This run uses the ASAP7 PDK with modified .lib files. The gates' delay, capacitance and power values were changed, so the results differ from those of the original ASAP7. The other PDK files (.lef, .gds, wire RC) are unchanged.

`src/rtl/spi_slave_core.sv`:
```
// SPI slave (CPOL=0, sample on sclk rise, shift on sclk fall) with a one-word TX buffer, oversampled on clk.
// Optional tx_underrun flag when SPI_SLAVE_UNDERRUN_EN is defined.
module spi_slave_core #(
  parameter int DWIDTH = 8
) (
  input  logic              clk,
  input  logic              rst,
  input  logic              sclk,
  input  logic              ss_n,
  input  logic              mosi,
  output logic              miso,
  output logic              miso_oe,
  input  logic [DWIDTH-1:0] tx_din,
  input  logic              tx_wr,
  output logic              tx_ready,
  output logic [DWIDTH-1:0] rx_dout,
  output logic              rx_valid,
`ifdef SPI_SLAVE_UNDERRUN_EN
  output logic              tx_underrun,
`endif
  output logic              busy
);

  localparam int CW = (DWIDTH > 2) ? $clog2(DWIDTH) : 1;

  typedef enum logic {IDLE, ACTIVE} state_t;
  state_t state, next_state;

  logic              sclk_s1, sclk_s2, sclk_d;
  logic              ss_s1, ss_s2, ss_d;
  logic              mosi_s1, mosi_s2;
  logic              sclk_rise, sclk_fall, ss_fall, ss_rise;
  logic [DWIDTH-1:0] shift_reg;
  logic [DWIDTH-2:0] rx_shift;
  logic [DWIDTH-1:0] rx_next;
  logic [DWIDTH-1:0] tx_buf;
  logic              tx_full;
  logic [CW-1:0]     bit_cnt;
  logic              word_done;
  logic              load, shift_out, sample_in, tx_accept;

  always_ff @(posedge clk or posedge rst) begin
    if (rst) begin
      sclk_s1 <= 1'b0; sclk_s2 <= 1'b0; sclk_d <= 1'b0;
      ss_s1   <= 1'b1; ss_s2   <= 1'b1; ss_d   <= 1'b1;
      mosi_s1 <= 1'b0; mosi_s2 <= 1'b0;
    end else begin
      sclk_s1 <= sclk;    sclk_s2 <= sclk_s1; sclk_d <= sclk_s2;
      ss_s1   <= ss_n;    ss_s2   <= ss_s1;   ss_d   <= ss_s2;
      mosi_s1 <= mosi;    mosi_s2 <= mosi_s1;
    end
  end

  assign sclk_rise = sclk_s2 & ~sclk_d;
  assign sclk_fall = ~sclk_s2 & sclk_d;
  assign ss_fall   = ~ss_s2 & ss_d;
  assign ss_rise   = ss_s2 & ~ss_d;

  always_ff @(posedge clk or posedge rst) begin
    if (rst) state <= IDLE;
    else     state <= next_state;
  end

  always_comb begin
    next_state = state;
    load       = 1'b0;
    shift_out  = 1'b0;
    sample_in  = 1'b0;
    case (state)
      IDLE: begin
        if (ss_fall) begin
          next_state = ACTIVE;
          load       = 1'b1;
        end
      end
      ACTIVE: begin
        if (ss_rise) begin
          next_state = IDLE;
        end else begin
          // The falling edge after a completed word starts the next word rather than shifting.
          load      = sclk_fall & word_done;
          shift_out = sclk_fall & ~word_done;
          sample_in = sclk_rise;
        end
      end
      default: next_state = IDLE;
    endcase
  end

  assign tx_accept = tx_wr & ~tx_full;
  assign rx_next   = {rx_shift, mosi_s2};

  always_ff @(posedge clk or posedge rst) begin
    if (rst) begin
      tx_buf  <= '0;
      tx_full <= 1'b0;
    end else if (load && tx_full) begin
      tx_full <= 1'b0;
    end else if (tx_accept) begin
      tx_buf  <= tx_din;
      tx_full <= 1'b1;
    end
  end

  always_ff @(posedge clk or posedge rst) begin
    if (rst) begin
      shift_reg <= '0;
    end else if (load) begin
      shift_reg <= tx_full ? tx_buf : '0;
    end else if (shift_out) begin
      shift_reg <= {shift_reg[DWIDTH-2:0], 1'b0};
    end
  end

  always_ff @(posedge clk or posedge rst) begin
    if (rst) begin
      rx_shift  <= '0;
      rx_dout   <= '0;
      rx_valid  <= 1'b0;
      bit_cnt   <= '0;
      word_done <= 1'b0;
    end else begin
      rx_valid <= 1'b0;
      if (state == ACTIVE && ss_rise) begin
        bit_cnt   <= '0;
        word_done <= 1'b0;
      end else if (load) begin
        word_done <= 1'b0;
      end else if (sample_in) begin
        rx_shift <= rx_next[DWIDTH-2:0];
        if (bit_cnt == CW'(DWIDTH-1)) begin
          bit_cnt   <= '0;
          rx_dout   <= rx_next;
          rx_valid  <= 1'b1;
          word_done <= 1'b1;
        end else begin
          bit_cnt <= bit_cnt + 1'b1;
        end
      end
    end
  end

`ifdef SPI_SLAVE_UNDERRUN_EN
  // A load from an empty buffer wins over a simultaneous write, which is kept for the next word.
  always_ff @(posedge clk or posedge rst) begin
    if (rst)                   tx_underrun <= 1'b0;
    else if (load && !tx_full) tx_underrun <= 1'b1;
    else if (tx_accept)        tx_underrun <= 1'b0;
  end
`endif

  assign miso     = (state == ACTIVE) & shift_reg[DWIDTH-1];
  assign miso_oe  = (state == ACTIVE);
  assign busy     = (state == ACTIVE);
  assign tx_ready = ~tx_full;

endmodule

```
`config.mk`:
```
export PLATFORM = asap7
export DESIGN_NAME = spi_slave_core
export DESIGN_NICKNAME = d
export VERILOG_FILES = /design/src/rtl/spi_slave_core.sv
export SDC_FILE = /design/constraint.sdc
export NUM_CORES = 1
export LEC_CHECK = 0
export ABC_AREA = 1
export BUFFER_PORTS_ARGS = -buffer_cell BUFx2_ASAP7_75t_R
export CAP_MARGIN = 20
export CORE_MARGIN = 1
export CORE_UTILIZATION = 53
export CORNER = WC
export DETAILED_ROUTE_END_ITERATION = 12
export GPL_ROUTABILITY_DRIVEN = 0
export MAX_ROUTING_LAYER = M5
export PLACE_DENSITY = 0.78
export SYNTH_ARGS = -nofsm -noshare
export SYNTH_HDL_FRONTEND = slang
export SYNTH_SLANG_ARGS = --single-unit
export WC_NLDM_LIB_FILES = /design/modified/asap7sc7p5t_AO_RVT_SS_nldm_211120.lib /design/modified/asap7sc7p5t_INVBUF_RVT_SS_nldm_220122.lib /design/modified/asap7sc7p5t_OA_RVT_SS_nldm_211120.lib /design/modified/asap7sc7p5t_SIMPLE_RVT_SS_nldm_211120.lib /design/modified/asap7sc7p5t_SEQ_RVT_SS_nldm_220123.lib
```
`constraint.sdc`:
```
# times in ps, capacitances in fF
create_clock -name clk -period 280 [get_ports clk]
set_clock_uncertainty 15 [all_clocks]
set_input_delay 42 -clock clk [delete_from_list [all_inputs] [get_ports clk]]
set_output_delay 42 -clock clk [all_outputs]
set_load 2 [all_outputs]
```
`asap7_excerpts/config.mk`:
```
# Excerpt of asap7/config.mk
# The design's config.mk overrides what is set with ?=.
export DONT_USE_CELLS          = *x1p*_ASAP7* *xp*_ASAP7*
export DONT_USE_CELLS          += SDF* ICG*
export IO_PLACER_H             ?= M4
export IO_PLACER_V             ?= M5
export PLACE_DENSITY ?= 0.60
export MIN_ROUTING_LAYER       ?= M2
export MIN_CLK_ROUTING_LAYER   ?= M4
export MAX_ROUTING_LAYER       ?= M7
```
`asap7_excerpts/tech.lef`:
```
# Excerpt of asap7/lef/asap7_tech_1x_201209.lef
LAYER M1
  TYPE ROUTING ;
  DIRECTION VERTICAL ;
  PITCH 0.036 ;
  WIDTH 0.018 ;
END M1
LAYER M2
  TYPE ROUTING ;
  DIRECTION HORIZONTAL ;
  WIDTH 0.018 ;
  PITCH 0.045 0.036 ;
END M2
LAYER M3
  TYPE ROUTING ;
  DIRECTION VERTICAL ;
  PITCH 0.036 ;
  WIDTH 0.018 ;
END M3
LAYER M4
  TYPE ROUTING ;
  DIRECTION HORIZONTAL ;
  PITCH 0.048 ;
  WIDTH 0.024 ;
END M4
LAYER M5
  TYPE ROUTING ;
  DIRECTION VERTICAL ;
  PITCH 0.048 ;
  WIDTH 0.024 ;
END M5
LAYER M6
  TYPE ROUTING ;
  DIRECTION HORIZONTAL ;
  PITCH 0.064 ;
  WIDTH 0.032 ;
END M6
LAYER M7
  TYPE ROUTING ;
  DIRECTION VERTICAL ;
  PITCH 0.064 ;
  WIDTH 0.032 ;
  TYPE ROUTING ;
  DIRECTION VERTICAL ;
END M7
# Excerpt of asap7/lef/asap7sc7p5t_28_R_1x_220121a.lef
SITE asap7sc7p5t
  CLASS CORE ;
  SIZE 0.054 BY 0.270 ;
END asap7sc7p5t
```
`asap7_excerpts/setRC.tcl`:
```
# Excerpt of asap7/setRC.tcl
# Resistance in kohm and capacitance in fF, per um of wire. Final timing uses extracted values instead.
set_layer_rc -layer M2 -resistance 4.62311E-02 -capacitance 1.84542E-01
set_layer_rc -layer M3 -resistance 3.63251E-02 -capacitance 1.53955E-01
set_layer_rc -layer M4 -resistance 2.03083E-02 -capacitance 1.89434E-01
set_layer_rc -layer M5 -resistance 1.93005E-02 -capacitance 1.71593E-01
set_layer_rc -layer M6 -resistance 1.18619E-02 -capacitance 1.76146E-01
set_layer_rc -layer M7 -resistance 1.25311E-02 -capacitance 1.47030E-01
set_wire_rc -signal -resistance 3.23151E-02 -capacitance 1.73323E-01
set_wire_rc -clock -resistance 5.13971E-02 -capacitance 1.44549E-01
```
`asap7_excerpts/modified/cells.lib`:
```
/* Modified .lib (not the original ASAP7 values) */
/* An excerpt, not the whole library; the values are the modified ones that the flow read. It holds,
   for a selection of cell families, the type with the most total area after synthesis of the first
   run. It also covers part of the worst setup path after synthesis of the first run. Delay tables
   are given for some arcs of that path, cut to the rows and columns near its slews and loads. Where
   several tables fit an arc's edges, the slowest sets its delay; tables that set no delay on this
   path are left out. The other tables are samples, cut to their first index points. All files have
   the units and conditions of the first. Everything else is left out. */
/* /design/modified/asap7sc7p5t_AO_RVT_SS_nldm_211120.lib (modified) */
library (asap7sc7p5t_AO_RVT_SS_nldm_211120) {
  delay_model : table_lookup;
  capacitive_load_unit (1,ff);
  leakage_power_unit : "1pW";
  time_unit : "1ps";
  voltage_unit : "1V";
  input_threshold_pct_fall : 50;
  input_threshold_pct_rise : 50;
  nom_voltage : 0.63;
  output_threshold_pct_fall : 50;
  output_threshold_pct_rise : 50;
  slew_lower_threshold_pct_fall : 10;
  slew_lower_threshold_pct_rise : 10;
  slew_upper_threshold_pct_fall : 90;
  slew_upper_threshold_pct_rise : 90;
  lu_table_template (delay_template_7x7_x1) {
    variable_1 : input_net_transition;
    variable_2 : total_output_net_capacitance;
  }
  cell (AOI21x1_ASAP7_75t_R) {
    area : 0.11664;
    leakage_power () {
      value : 2550.37;
    }
    pin (Y) {
      direction : output;
      function : "(!A1 * !B) + (!A2 * !B)";
      max_capacitance : 23.04;
      timing () {
        related_pin : "A1";
        timing_sense : negative_unate;
        timing_type : combinational;
        cell_rise (delay_template_7x7_x1) {
          index_1 ("5, 10, 20");
          index_2 ("0.36, 0.72, 1.44");
          values ( \
            "11.3218, 13.6325, 18.0817", \
            "12.4394, 14.7669, 19.2804", \
            "14.5544, 16.9956, 21.5329" \
          );
        }
      }
    }
    pin (A1) {
      direction : input;
      capacitance : 0.895621;
    }
    pin (A2) {
      direction : input;
      capacitance : 0.770256;
    }
    pin (B) {
      direction : input;
      capacitance : 0.927724;
    }
  }
}
/* /design/modified/asap7sc7p5t_INVBUF_RVT_SS_nldm_220122.lib (modified) */
library (asap7sc7p5t_INVBUF_RVT_SS_nldm_211120) {
  lu_table_template (delay_template_7x7_x1) {
    variable_1 : input_net_transition;
    variable_2 : total_output_net_capacitance;
  }
  cell (BUFx3_ASAP7_75t_R) {
    area : 0.08748;
    leakage_power () {
      value : 4893.91;
    }
    pin (Y) {
      direction : output;
      function : "A";
      max_capacitance : 92.16;
    }
    pin (A) {
      direction : input;
      capacitance : 0.552445;
    }
  }
  cell (BUFx6f_ASAP7_75t_R) {
    area : 0.1458;
    pin (Y) {
      direction : output;
      function : "A";
      max_capacitance : 184.32;
      timing () {
        related_pin : "A";
        timing_sense : positive_unate;
        timing_type : combinational;
        cell_fall (delay_template_7x7_x1) {
          index_1 ("10, 20, 40");
          index_2 ("5.76, 11.52, 23.04");
          values ( \
            "24.0602, 28.7505, 37.1545", \
            "27.0417, 31.784, 40.18", \
            "32.8408, 37.5582, 45.9242" \
          );
        }
      }
    }
    pin (A) {
      direction : input;
      capacitance : 1.05209;
    }
  }
  cell (INVx1_ASAP7_75t_R) {
    area : 0.04374;
    leakage_power () {
      value : 1188.03;
    }
    pin (Y) {
      direction : output;
      function : "!A";
      max_capacitance : 46.08;
    }
    pin (A) {
      direction : input;
      capacitance : 0.486163;
    }
  }
  cell (INVx8_ASAP7_75t_R) {
    area : 0.1458;
    pin (Y) {
      direction : output;
      function : "!A";
      max_capacitance : 368.64;
      timing () {
        related_pin : "A";
        timing_sense : negative_unate;
        timing_type : combinational;
        cell_rise (delay_template_7x7_x1) {
          index_1 ("10, 20");
          index_2 ("5.76, 11.52");
          values ( \
            "10.4674, 14.9631", \
            "13.7217, 18.3761" \
          );
        }
      }
    }
    pin (A) {
      direction : input;
      capacitance : 3.59007;
    }
  }
}
/* /design/modified/asap7sc7p5t_OA_RVT_SS_nldm_211120.lib (modified) */
library (asap7sc7p5t_OA_RVT_SS_nldm_211120) {
  lu_table_template (delay_template_7x7_x1) {
    variable_1 : input_net_transition;
    variable_2 : total_output_net_capacitance;
  }
  power_lut_template (power_template_7x7_x1) {
    variable_1 : input_transition_time;
    variable_2 : total_output_net_capacitance;
  }
  cell (OAI21x1_ASAP7_75t_R) {
    area : 0.11664;
    leakage_power () {
      value : 2577.43;
    }
    pin (Y) {
      direction : output;
      function : "(!A1 * !A2) + (!B)";
      max_capacitance : 46.08;
      timing () {
        related_pin : "B";
        timing_sense : negative_unate;
        timing_type : combinational;
        when : "(!A1 * A2)";
        cell_rise (delay_template_7x7_x1) {
          index_1 ("10, 20");
          index_2 ("0.72, 1.44, 2.88");
          values ( \
            "7.30153, 9.08434, 12.6096", \
            "9.58271, 11.7519, 15.2634" \
          );
        }
      }
      internal_power () {
        related_pin : "B";
        when : "(!A1 * A2)";
        rise_power (power_template_7x7_x1) {
          index_1 ("5, 10");
          index_2 ("0.72, 1.44");
          values ( \
            "0.304566, 0.308377", \
            "0.299153, 0.302955" \
          );
        }
      }
    }
    pin (A1) {
      direction : input;
      capacitance : 1.07965;
    }
    pin (A2) {
      direction : input;
      capacitance : 0.918085;
    }
    pin (B) {
      direction : input;
      capacitance : 1.22594;
    }
  }
}
/* /design/modified/asap7sc7p5t_SIMPLE_RVT_SS_nldm_211120.lib (modified) */
library (asap7sc7p5t_SIMPLE_RVT_SS_nldm_211120) {
  lu_table_template (delay_template_7x7_x1) {
    variable_1 : input_net_transition;
    variable_2 : total_output_net_capacitance;
  }
  power_lut_template (power_template_7x7_x1) {
    variable_1 : input_transition_time;
    variable_2 : total_output_net_capacitance;
  }
  cell (AND2x2_ASAP7_75t_R) {
    area : 0.08748;
    leakage_power () {
      value : 3048.92;
    }
    pin (Y) {
      direction : output;
      function : "(A * B)";
      max_capacitance : 92.16;
      timing () {
        related_pin : "A";
        timing_sense : positive_unate;
        timing_type : combinational;
        cell_rise (delay_template_7x7_x1) {
          index_1 ("5, 10, 20");
          index_2 ("1.44, 2.88");
          values ( \
            "25.4984, 30.6112", \
            "26.7834, 31.8936", \
            "29.1439, 34.2382" \
          );
        }
      }
    }
    pin (A) {
      direction : input;
      capacitance : 0.469871;
    }
    pin (B) {
      direction : input;
      capacitance : 0.514907;
    }
  }
  cell (MAJx2_ASAP7_75t_R) {
    area : 0.13122;
    leakage_power () {
      value : 4466.48;
    }
    pin (Y) {
      direction : output;
      function : "(A * B) + (A * C) + (B * C)";
      max_capacitance : 92.16;
      timing () {
        related_pin : "A";
        timing_sense : positive_unate;
        timing_type : combinational;
        cell_rise (delay_template_7x7_x1) {
          index_1 ("5, 10");
          index_2 ("1.44, 2.88");
          values ( \
            "25.6851, 30.4556", \
            "26.9207, 31.6779" \
          );
        }
      }
    }
    pin (A) {
      direction : input;
      capacitance : 0.700409;
    }
    pin (B) {
      direction : input;
      capacitance : 1.31825;
    }
    pin (C) {
      direction : input;
      capacitance : 1.1121;
    }
  }
  cell (NAND2x1_ASAP7_75t_R) {
    area : 0.08748;
    leakage_power () {
      value : 1927.61;
    }
    pin (Y) {
      direction : output;
      function : "(!A) + (!B)";
      max_capacitance : 46.08;
      timing () {
        related_pin : "A";
        timing_sense : negative_unate;
        timing_type : combinational;
        cell_rise (delay_template_7x7_x1) {
          index_1 ("5, 10");
          index_2 ("0.72, 1.44");
          values ( \
            "12.2279, 16.1052", \
            "13.5711, 17.4817" \
          );
        }
      }
    }
    pin (A) {
      direction : input;
      capacitance : 0.82316;
    }
    pin (B) {
      direction : input;
      capacitance : 0.822755;
    }
  }
  cell (NOR2x1_ASAP7_75t_R) {
    area : 0.08748;
    leakage_power () {
      value : 2813.26;
    }
    pin (Y) {
      direction : output;
      function : "(!A * !B)";
      max_capacitance : 46.08;
      timing () {
        related_pin : "A";
        timing_sense : negative_unate;
        timing_type : combinational;
        cell_rise (delay_template_7x7_x1) {
          index_1 ("5, 10");
          index_2 ("0.72, 1.44, 2.88");
          values ( \
            "10.4585, 13.9461, 20.8451", \
            "11.6826, 15.196, 22.1234" \
          );
        }
      }
      internal_power () {
        related_pin : "B";
        rise_power (power_template_7x7_x1) {
          index_1 ("5, 10");
          index_2 ("0.72, 1.44, 2.88");
          values ( \
            "0.184435, 0.187119, 0.188593", \
            "0.17949, 0.18271, 0.185403" \
          );
        }
      }
    }
    pin (A) {
      direction : input;
      capacitance : 0.893195;
    }
    pin (B) {
      direction : input;
      capacitance : 0.907871;
    }
  }
  cell (OR3x1_ASAP7_75t_R) {
    area : 0.08748;
    leakage_power () {
      value : 2667.86;
    }
    pin (Y) {
      direction : output;
      function : "(A) + (B) + (C)";
      max_capacitance : 46.08;
      timing () {
        related_pin : "A";
        timing_sense : positive_unate;
        timing_type : combinational;
        cell_fall (delay_template_7x7_x1) {
          index_1 ("10, 20, 40");
          index_2 ("0.72, 1.44");
          values ( \
            "23.3773, 26.5273", \
            "24.6392, 27.7885", \
            "27.7991, 30.9288" \
          );
        }
      }
    }
    pin (A) {
      direction : input;
      capacitance : 0.510736;
    }
    pin (B) {
      direction : input;
      capacitance : 0.47514;
    }
    pin (C) {
      direction : input;
      capacitance : 0.475624;
    }
  }
  cell (TIEHIx1_ASAP7_75t_R) {
    area : 0.04374;
    leakage_power () {
      value : 1.2978;
    }
    pin (H) {
      direction : output;
      function : "1";
    }
  }
}
/* /design/modified/asap7sc7p5t_SEQ_RVT_SS_nldm_220123.lib (modified) */
library (asap7sc7p5t_SEQ_RVT_SS_nldm_220123) {
  lu_table_template (delay_template_7x7) {
    variable_1 : input_net_transition;
    variable_2 : total_output_net_capacitance;
  }
  power_lut_template (passive_power_template_7x1) {
    variable_1 : input_transition_time;
  }
  cell (DFFASRHQNx1_ASAP7_75t_R) {
    area : 0.37908;
    leakage_power () {
      value : 4204.61;
    }
    pin (QN) {
      direction : output;
      function : "IQN";
      max_capacitance : 46.08;
      timing () {
        related_pin : "CLK";
        timing_sense : non_unate;
        timing_type : rising_edge;
        cell_fall (delay_template_7x7) {
          index_1 ("5, 10");
          index_2 ("1.44, 2.88");
          values ( \
            "59.2009, 68.57", \
            "60.4241, 69.795" \
          );
        }
      }
    }
    pin (CLK) {
      direction : input;
      capacitance : 0.451341;
      internal_power () {
        when : "(!D * !RESETN * !SETN * !QN)";
        rise_power (passive_power_template_7x1) {
          index_1 ("5, 10, 20");
          values ( \
            "0.214391, 0.212803, 0.210288" \
          );
        }
      }
    }
    pin (D) {
      direction : input;
      capacitance : 0.548923;
    }
    pin (RESETN) {
      direction : input;
      capacitance : 0.732186;
    }
    pin (SETN) {
      direction : input;
      capacitance : 1.06747;
    }
    ff (IQN,IQNN) {
      clear : "!SETN";
      clocked_on : "CLK";
      next_state : "!D";
      preset : "!RESETN";
    }
  }
}
```
# results with the modified .lib
# Use of the excerpt's cells after synthesis of the first run
[synth_cells_by_type]
columns = ["cell", "count", "total_area_um2"]
rows = [
  ["DFFASRHQNx1", 46, 17.438],
  ["OAI21x1", 28, 3.266],
  ["NOR2x1", 19, 1.662],
  ["INVx1", 30, 1.312],
  ["OR3x1", 15, 1.312],
  ["AOI21x1", 9, 1.050],
  ["AND2x2", 8, 0.700],
  ["BUFx3", 5, 0.437],
  ["NAND2x1", 2, 0.175],
  ["BUFx6f", 1, 0.146],
  ["INVx8", 1, 0.146],
  ["MAJx2", 1, 0.131],
  ["TIEHIx1", 1, 0.044],
  ["types not in the excerpt (10)", 34, 3.922],
  ["total", 200, 31.741],
]

# Slew, load and delay along the worst setup path after synthesis of the first run
# No wires, ideal clock.
[synth_path_start]
kind = "register to register"
launch_clk_at_ps = 0.0
[synth_arcs]
columns = ["cell", "arc", "edge_in_out", "input_slew_ps", "fanout", "load_cap_fF", "cell_delay_ps"]
rows = [
  ["DFFASRHQNx1", "CLK->QN", "rise->fall", 0.0, 1, 2.04, 61.9],
  ["BUFx12f", "A->Y", "fall->fall", 33.8, 5, 7.22, 29.1],
  ["INVx8", "A->Y", "fall->rise", 12.2, 4, 4.21, 10.0],
  ["OAI21x1", "B->Y", "rise->fall", 10.9, 3, 2.75, 16.4],
  ["OR3x1", "A->Y", "fall->fall", 25.3, 1, 1.05, 26.9],
  ["BUFx6f", "A->Y", "fall->fall", 12.7, 10, 7.21, 26.0],
  ["BUFx4f", "A->Y", "fall->fall", 16.3, 10, 7.31, 30.9],
  ["OR3x1", "A->Y", "fall->fall", 21.3, 1, 1.23, 27.1],
  ["OAI21x1", "B->Y", "fall->rise", 13.7, 1, 0.55, 7.7],
]
[synth_capture]
t_arrival_ps = 236.0
t_required_ps = 241.6
path_slack_ps = 5.6

# results with the modified .lib
==> flow_metrics.env, run 1 <==
export IMPL_status="finished clean"
export IMPL_row_count=28
export IMPL_totalWireLength_um=444
export IMPL_die_y_um=9.74
export IMPL_combPwrFrac_pct=33.7
export IMPL_min_path_type="primary input to register"
export IMPL_clk_pin_slew_ps=52
export IMPL_rsz0062_at_grt="false"
export IMPL_cp_end_kind="register"
export IMPL_leakage_nw=545
export IMPL_crit_path_start="busy"
export IMPL_crit_top_cell="OR3x1"
export IMPL_dp_cells=325
export IMPL_start_kind="register"
export IMPL_syn_inst=200
export IMPL_min_from="tx_din[2]"
export IMPL_powerDensity_nw_per_um2=11300
export IMPL_path_max_fanout=11
export IMPL_die_x_um=9.74
export IMPL_avgSynthCellArea_um2=0.159
export IMPL_setup_viol=0
export IMPL_synth_seq_cells=46
export IMPL_p_int_uw=299
export IMPL_start_util_pct=54.8
export IMPL_tns_ps=0
export IMPL_vias_per_cell=5.45
export IMPL_wl_m3_um=208
export IMPL_final_util_pct=67.2
export IMPL_p_clk_share_pct=19.1
export IMPL_drt_pass1_iter_count=4
export IMPL_clkLatencyLatePin_ps=68
export IMPL_layout_common_cells="BUFx2 (50), DFFASRHQNx1 (46), TIEHIx1 (46)"
export IMPL_fillers=304
export IMPL_hpwl_um=325
export IMPL_syn_cell_area_um2=31.7
export IMPL_dr_wl_m4_um=38
export IMPL_drc=0
export IMPL_ys_types=23
export IMPL_pwr_share_seq_pct=47.2
export IMPL_final_layout_size_suffix_gt1_share_pct=28.7
export IMPL_wl_per_cell_um=1.26
export IMPL_required_ps=314
export IMPL_ios=27
export IMPL_switching_share_pct=31.9
export IMPL_overflow=0
export IMPL_io_buffers=26
export IMPL_p_switching_uw=140
export IMPL_finalNonFillerCells=352
export IMPL_cts_tree="done"
export IMPL_critPathTopFamily="simple AND/OR/NAND/NOR gates"
export IMPL_ys_seq_area_share_pct=54.9
export IMPL_syn_to_final_growth_pct=22.8
export IMPL_cts_buffers=5
export IMPL_grt_pass1_vias=1834
export IMPL_drv_slew=0
export IMPL_h_tree_depth=2
export IMPL_yosys_warnings=1
export IMPL_crit_buf_inv=3
export IMPL_ir_drop_v=0.00322
export IMPL_grt_max_degree=27
export IMPL_worst_pin_slew_ps=103
export IMPL_dp_slack_ps=2.40
export IMPL_wl_m2_um=184
export IMPL_slowest_delay_ps=66
export IMPL_path_cells="BUFx6f > INVx8 > OAI21x1 > OR3x1 > BUFx4f > OR3x1 > NAND2x1"
export IMPL_layout_cells_most_common="BUFx2"
export IMPL_max_slew_margin_rel_pct=67.8
export IMPL_numClockSinks=46
export IMPL_maxCapViolCount=0
export IMPL_die_area_um2=94.8
export IMPL_cts_root_buffer="BUFx2"
export IMPL_ctsLongestPathBuffers=2
export IMPL_track_usage_pct=8.38
export IMPL_fin_nets=309
export IMPL_num_vias=1920
export IMPL_criticalPathCategory="register to register"
export IMPL_worst_ep_arrival_time_ps=303
export IMPL_antennaDiodeCount=0
export IMPL_slowest_stage="DFFASRHQNx1"
export IMPL_drtIter0Drc=20
export IMPL_detail_route_antenna_nets=0
export IMPL_fin_crit_ps=270
export IMPL_max_freq_ghz=3.71
export IMPL_hold_violations=0
export IMPL_fp_coreArea_um2=58.0
export IMPL_final_period_utilization_pct=96.4
export IMPL_grt_pass1_wl_um=800
export IMPL_r2r_start="busy"
export IMPL_fin_ws_ps=10.2
==> cell type report <==
cell class / count / area (um2) / share of cell area [%]
inverters: 33 / 1.59 / 4.08
clock inverters: 1 / 0.0729 / 0.187
repair buffers: 53 / 4.14 / 10.6
clock buffers: 7 / 0.554 / 1.42
well taps: 56 / 1.63 / 4.19
multi-input cells: 110 / 11.5 / 29.6
flip-flops and latches: 46 / 17.4 / 44.7
tie cells: 46 / 2.01 / 5.16
==> metal layers <==
layer	global-route usage [%]	share of wire [%]	vias up
M1	-	-	771
M2	15.6	41	1049
M3	11.7	47	87
M4	2.49	8.6	13
M5	2.02	2.9	0
M6	-	0	0
M7	-	0	-
==> per-stage QoR <==
step	power [mW]	hold slack, ps	instance area, um2
2_1_floorplan	0.338	14.6	33.7
3_3_place_gp	0.353	29.9	36.9
3_5_place_dp	0.354	31.0	36.9
4_1_cts	0.443	4.46	38.9
5_1_grt	0.456	2.16	39.0
6_report	0.440	6.64	39.0
==> cell families (layout without fill, tap and decap cells) <==
kind of cell    count (synthesis)  in the layout  share of synthesized area [%]
flops                          46             46                           54.9
simple gates                   63             63                           19.8
fa+ha+maj                       1              1                          0.413
other cells                     1             46                          0.138
compound gates                 46             46                           16.1
buf+inv                        43             94                           8.59
==> cell usage after synthesis (all sizes together) <==
| cell type | count | share of area [%] |
|---|---|---|
| BUF | 10 | 3.6 |
| INV | 33 | 5.0 |
| OA21 | 1 | 0.32 |
| DFFASRHQN | 46 | 55 |
| MAJ | 1 | 0.41 |
| NOR3 | 8 | 4.0 |
| AND2 | 8 | 2.2 |
| NOR2 | 22 | 6.6 |
| AOI21 | 9 | 3.3 |
| OAI21 | 28 | 10 |
| TIEHI | 1 | 0.14 |
| OR2 | 7 | 1.9 |
| OR4 | 1 | 0.32 |
| AO21 | 8 | 2.2 |
| NAND2 | 2 | 0.55 |
| OR3 | 15 | 4.1 |
==> power groups by stage <==
stage               sequential (mW)  clock, mW  combinational [mW]
floorplan                     0.209          0               0.129
global placement              0.213          0               0.140
detailed placement            0.213          0               0.141
CTS                           0.208     0.0860               0.149
global route                  0.211     0.0895               0.156
finish                        0.208     0.0842               0.148
==> worst reg2reg max path, delay by kind of cell, from the launching register on <==
family | cells | stage delay (ps)
buffers and inverters | 3 | 76
AO/OA/AOI/OAI | 1 | 17
AND/OR/NAND/NOR | 3 | 77
flip-flops | 1 | 66
==> timing repair <==
action | CTS | global route
setup buffers | 1 | 0
hold buffers | 18 | 0
resized for setup | 0 | 1
setup endpoints to repair | 7 | 1
endpoints found under the hold margin | 28 | 0
==> path summary, 6_finish.rpt <==
path | endpoint | slack, ps | depth (start not counted)
worst min register to register | mosi_s2 | 29 | 1
worst max register to register | bit_cnt[1] | 10 | 7
worst min-delay path | tx_buf[2] | 7 | 3
worst max-delay path | bit_cnt[1] | 10 | 7
min in group asynchronous | sclk_s1 | 20 | 4
max in group asynchronous | ss_d | 184 | 4
(Power assumes the default switching activity.)
==> run 2: changes to the inputs <==
PLACE_DENSITY = not set   (was 0.78)
PLACE_DENSITY_LB_ADDON = 0.12   (was not set)
# results with the modified .lib
==> flow_metrics.env, run 2 (same netlist as run 1, synthesis figures left out) <==
export IMPL_status="finished clean"
export IMPL_p_clk_share_pct=18.6
export IMPL_fin_nets=312
export IMPL_leakage_nw=559
export IMPL_min_from="tx_din[3]"
export IMPL_ctsLongestPathBuffers=2
export IMPL_drv_slew=0
export IMPL_seqCellArea_um2=17.4
export IMPL_setup_viol=0
export IMPL_die_y_um=9.74
export IMPL_num_vias=1920
export IMPL_numClockSinks=46
export IMPL_powerDensity_nw_per_um2=11200
export IMPL_worst_ep_arrival_time_ps=308
export IMPL_hold_violations=0
export IMPL_drc=0
export IMPL_worst_hold_slack_ps=5.09
export IMPL_p_int_uw=296
export IMPL_slowest_stage="DFFASRHQNx1"
export IMPL_hpwl_um=333
export IMPL_path_cells="BUFx6f > INVx8 > OAI21x1 > OR3x1 > BUFx3 > OR3x1 > OAI21x1"
export IMPL_drt_pass1_iter_count=3
export IMPL_cts_root_buffer="BUFx2"
export IMPL_pwr_share_seq_pct=47.3
export IMPL_detail_route_antenna_nets=0
export IMPL_switching_share_pct=32.8
export IMPL_drtIter0Drc=27
export IMPL_io_buffers=26
export IMPL_cts_buffers=5
export IMPL_layout_common_cells="BUFx2 (51), DFFASRHQNx1 (46), TIEHIx1 (46)"
export IMPL_final_layout_size_suffix_gt1_share_pct=29.4
export IMPL_r2r_start="busy"
export IMPL_ios=27
export IMPL_maxCapViolCount=0
export IMPL_cts_tree="done"
export IMPL_overflow=0
export IMPL_crit_path_start="busy"
export IMPL_grt_max_degree=19
export IMPL_rsz0062_at_grt="false"
export IMPL_h_tree_depth=2
export IMPL_required_ps=314
export IMPL_totalWireLength_um=476
export IMPL_criticalPathCategory="register to register"
export IMPL_fillers=320
export IMPL_fp_coreArea_um2=58.0
export IMPL_clkLatencyLatePin_ps=68
export IMPL_worst_pin_slew_ps=123
export IMPL_track_usage_pct=8.43
export IMPL_row_count=28
export IMPL_crit_buf_inv=3
export IMPL_fin_crit_ps=275
export IMPL_ff2ff_setup_slack_ps=5
export IMPL_critPathTopFamily="buffers and inverters"
export IMPL_vias_per_cell=5.41
export IMPL_cp_end_kind="register"
export IMPL_start_util_pct=54.8
export IMPL_grt_pass1_wl_um=804
export IMPL_max_freq_ghz=3.64
export IMPL_ir_drop_v=0.00311
export IMPL_die_x_um=9.74
export IMPL_antennaDiodeCount=0
export IMPL_p_switching_uw=145
export IMPL_finalPower_uw=442
export IMPL_path_max_fanout=12
export IMPL_syn_to_final_growth_pct=23.8
export IMPL_wl_per_cell_um=1.34
export IMPL_grt_pass1_vias=1855
export IMPL_max_slew_margin_rel_pct=61.6
export IMPL_final_period_utilization_pct=98.1
export IMPL_clk_pin_slew_ps=56
export IMPL_start_kind="register"
export IMPL_layout_cells_most_common="BUFx2"
export IMPL_combPwrFrac_pct=34.1
export IMPL_multi_input_area_um2=11.5
export IMPL_slowest_delay_ps=68
export IMPL_die_area_um2=94.8
export IMPL_min_path_type="primary input to register"
-- run 2: changes by cell type in the layout (fill, tap and decap cells not counted), sizes merged --
cell and change:
BUF +2, INV +1
-- run 2: layout make-up --
class	count	share of cell area [%]
timing repair buffer	56	11.4
tap	56	4.15
sequential	46	44.4
tie	46	5.12
clock inverter	2	0.482
clock buffer	6	1.11
multi-input combinational	110	29.3
inverter	33	4.04
-- run 2: what timing repair did --
action / CTS / global route
setup buffers: 4 / 0
resized for setup: 0 / 0
endpoints found under the hold margin: 27 / 1
setup endpoints to repair: 14 / 0
hold buffers: 18 / 1
-- run 2: worst register-to-register path, stage by stage, from the launching register on --
cell and delay (ps):
DFFASRHQNx1 68, BUFx6f 31, INVx8 12, OAI21x1 17, OR3x1 35, BUFx3 38
OR3x1 31, OAI21x1 8
-- run 2: power by group through the flow --
stage	clock [mW]	sequential, mW	combinational [mW]
3_5_place_dp	0	0.214	0.140
5_1_grt	0.0877	0.212	0.158
4_1_cts	0.0842	0.209	0.151
3_3_place_gp	0	0.213	0.139
2_1_floorplan	0	0.209	0.129
6_report	0.0822	0.209	0.151
-- run 2: layer usage --
| metal | wire (um) | GRT usage (%) |
|---|---|---|
| M7 | 0 | - |
| M6 | 0 | - |
| M5 | 10 | 1.76 |
| M4 | 42 | 2.78 |
| M3 | 224 | 12.3 |
| M2 | 198 | 15.0 |
-- run 2: worst paths after layout --
kind | end | cells after the start
max reg2reg | rx_dout[2] | 7
max | rx_dout[2] | 7
max in group asynchronous | rx_shift[0] | 4
min | tx_buf[3] | 3
min in group asynchronous | tx_buf[5] | 3
min reg2reg | sclk_s2 | 1
-- run 2: per-stage QoR --
| step | setup slack, ps | instances | area [um2] | utilization (%) | TNS, ps |
|---|---|---|---|---|---|
| detailed placement | -13.6 | 324 | 36.8 | 63.4 | -82.6 |
| finish | 5.41 | 355 | 39.3 | 67.8 | 0 |
| global placement | -5.45 | 324 | 36.8 | 63.4 | -34.4 |
| global route | 0.162 | 355 | 39.3 | 67.8 | 0 |
| floorplan | 5.59 | 245 | 33.7 | - | 0 |
| CTS | 8.31 | 354 | 39.2 | 67.7 | 0 |
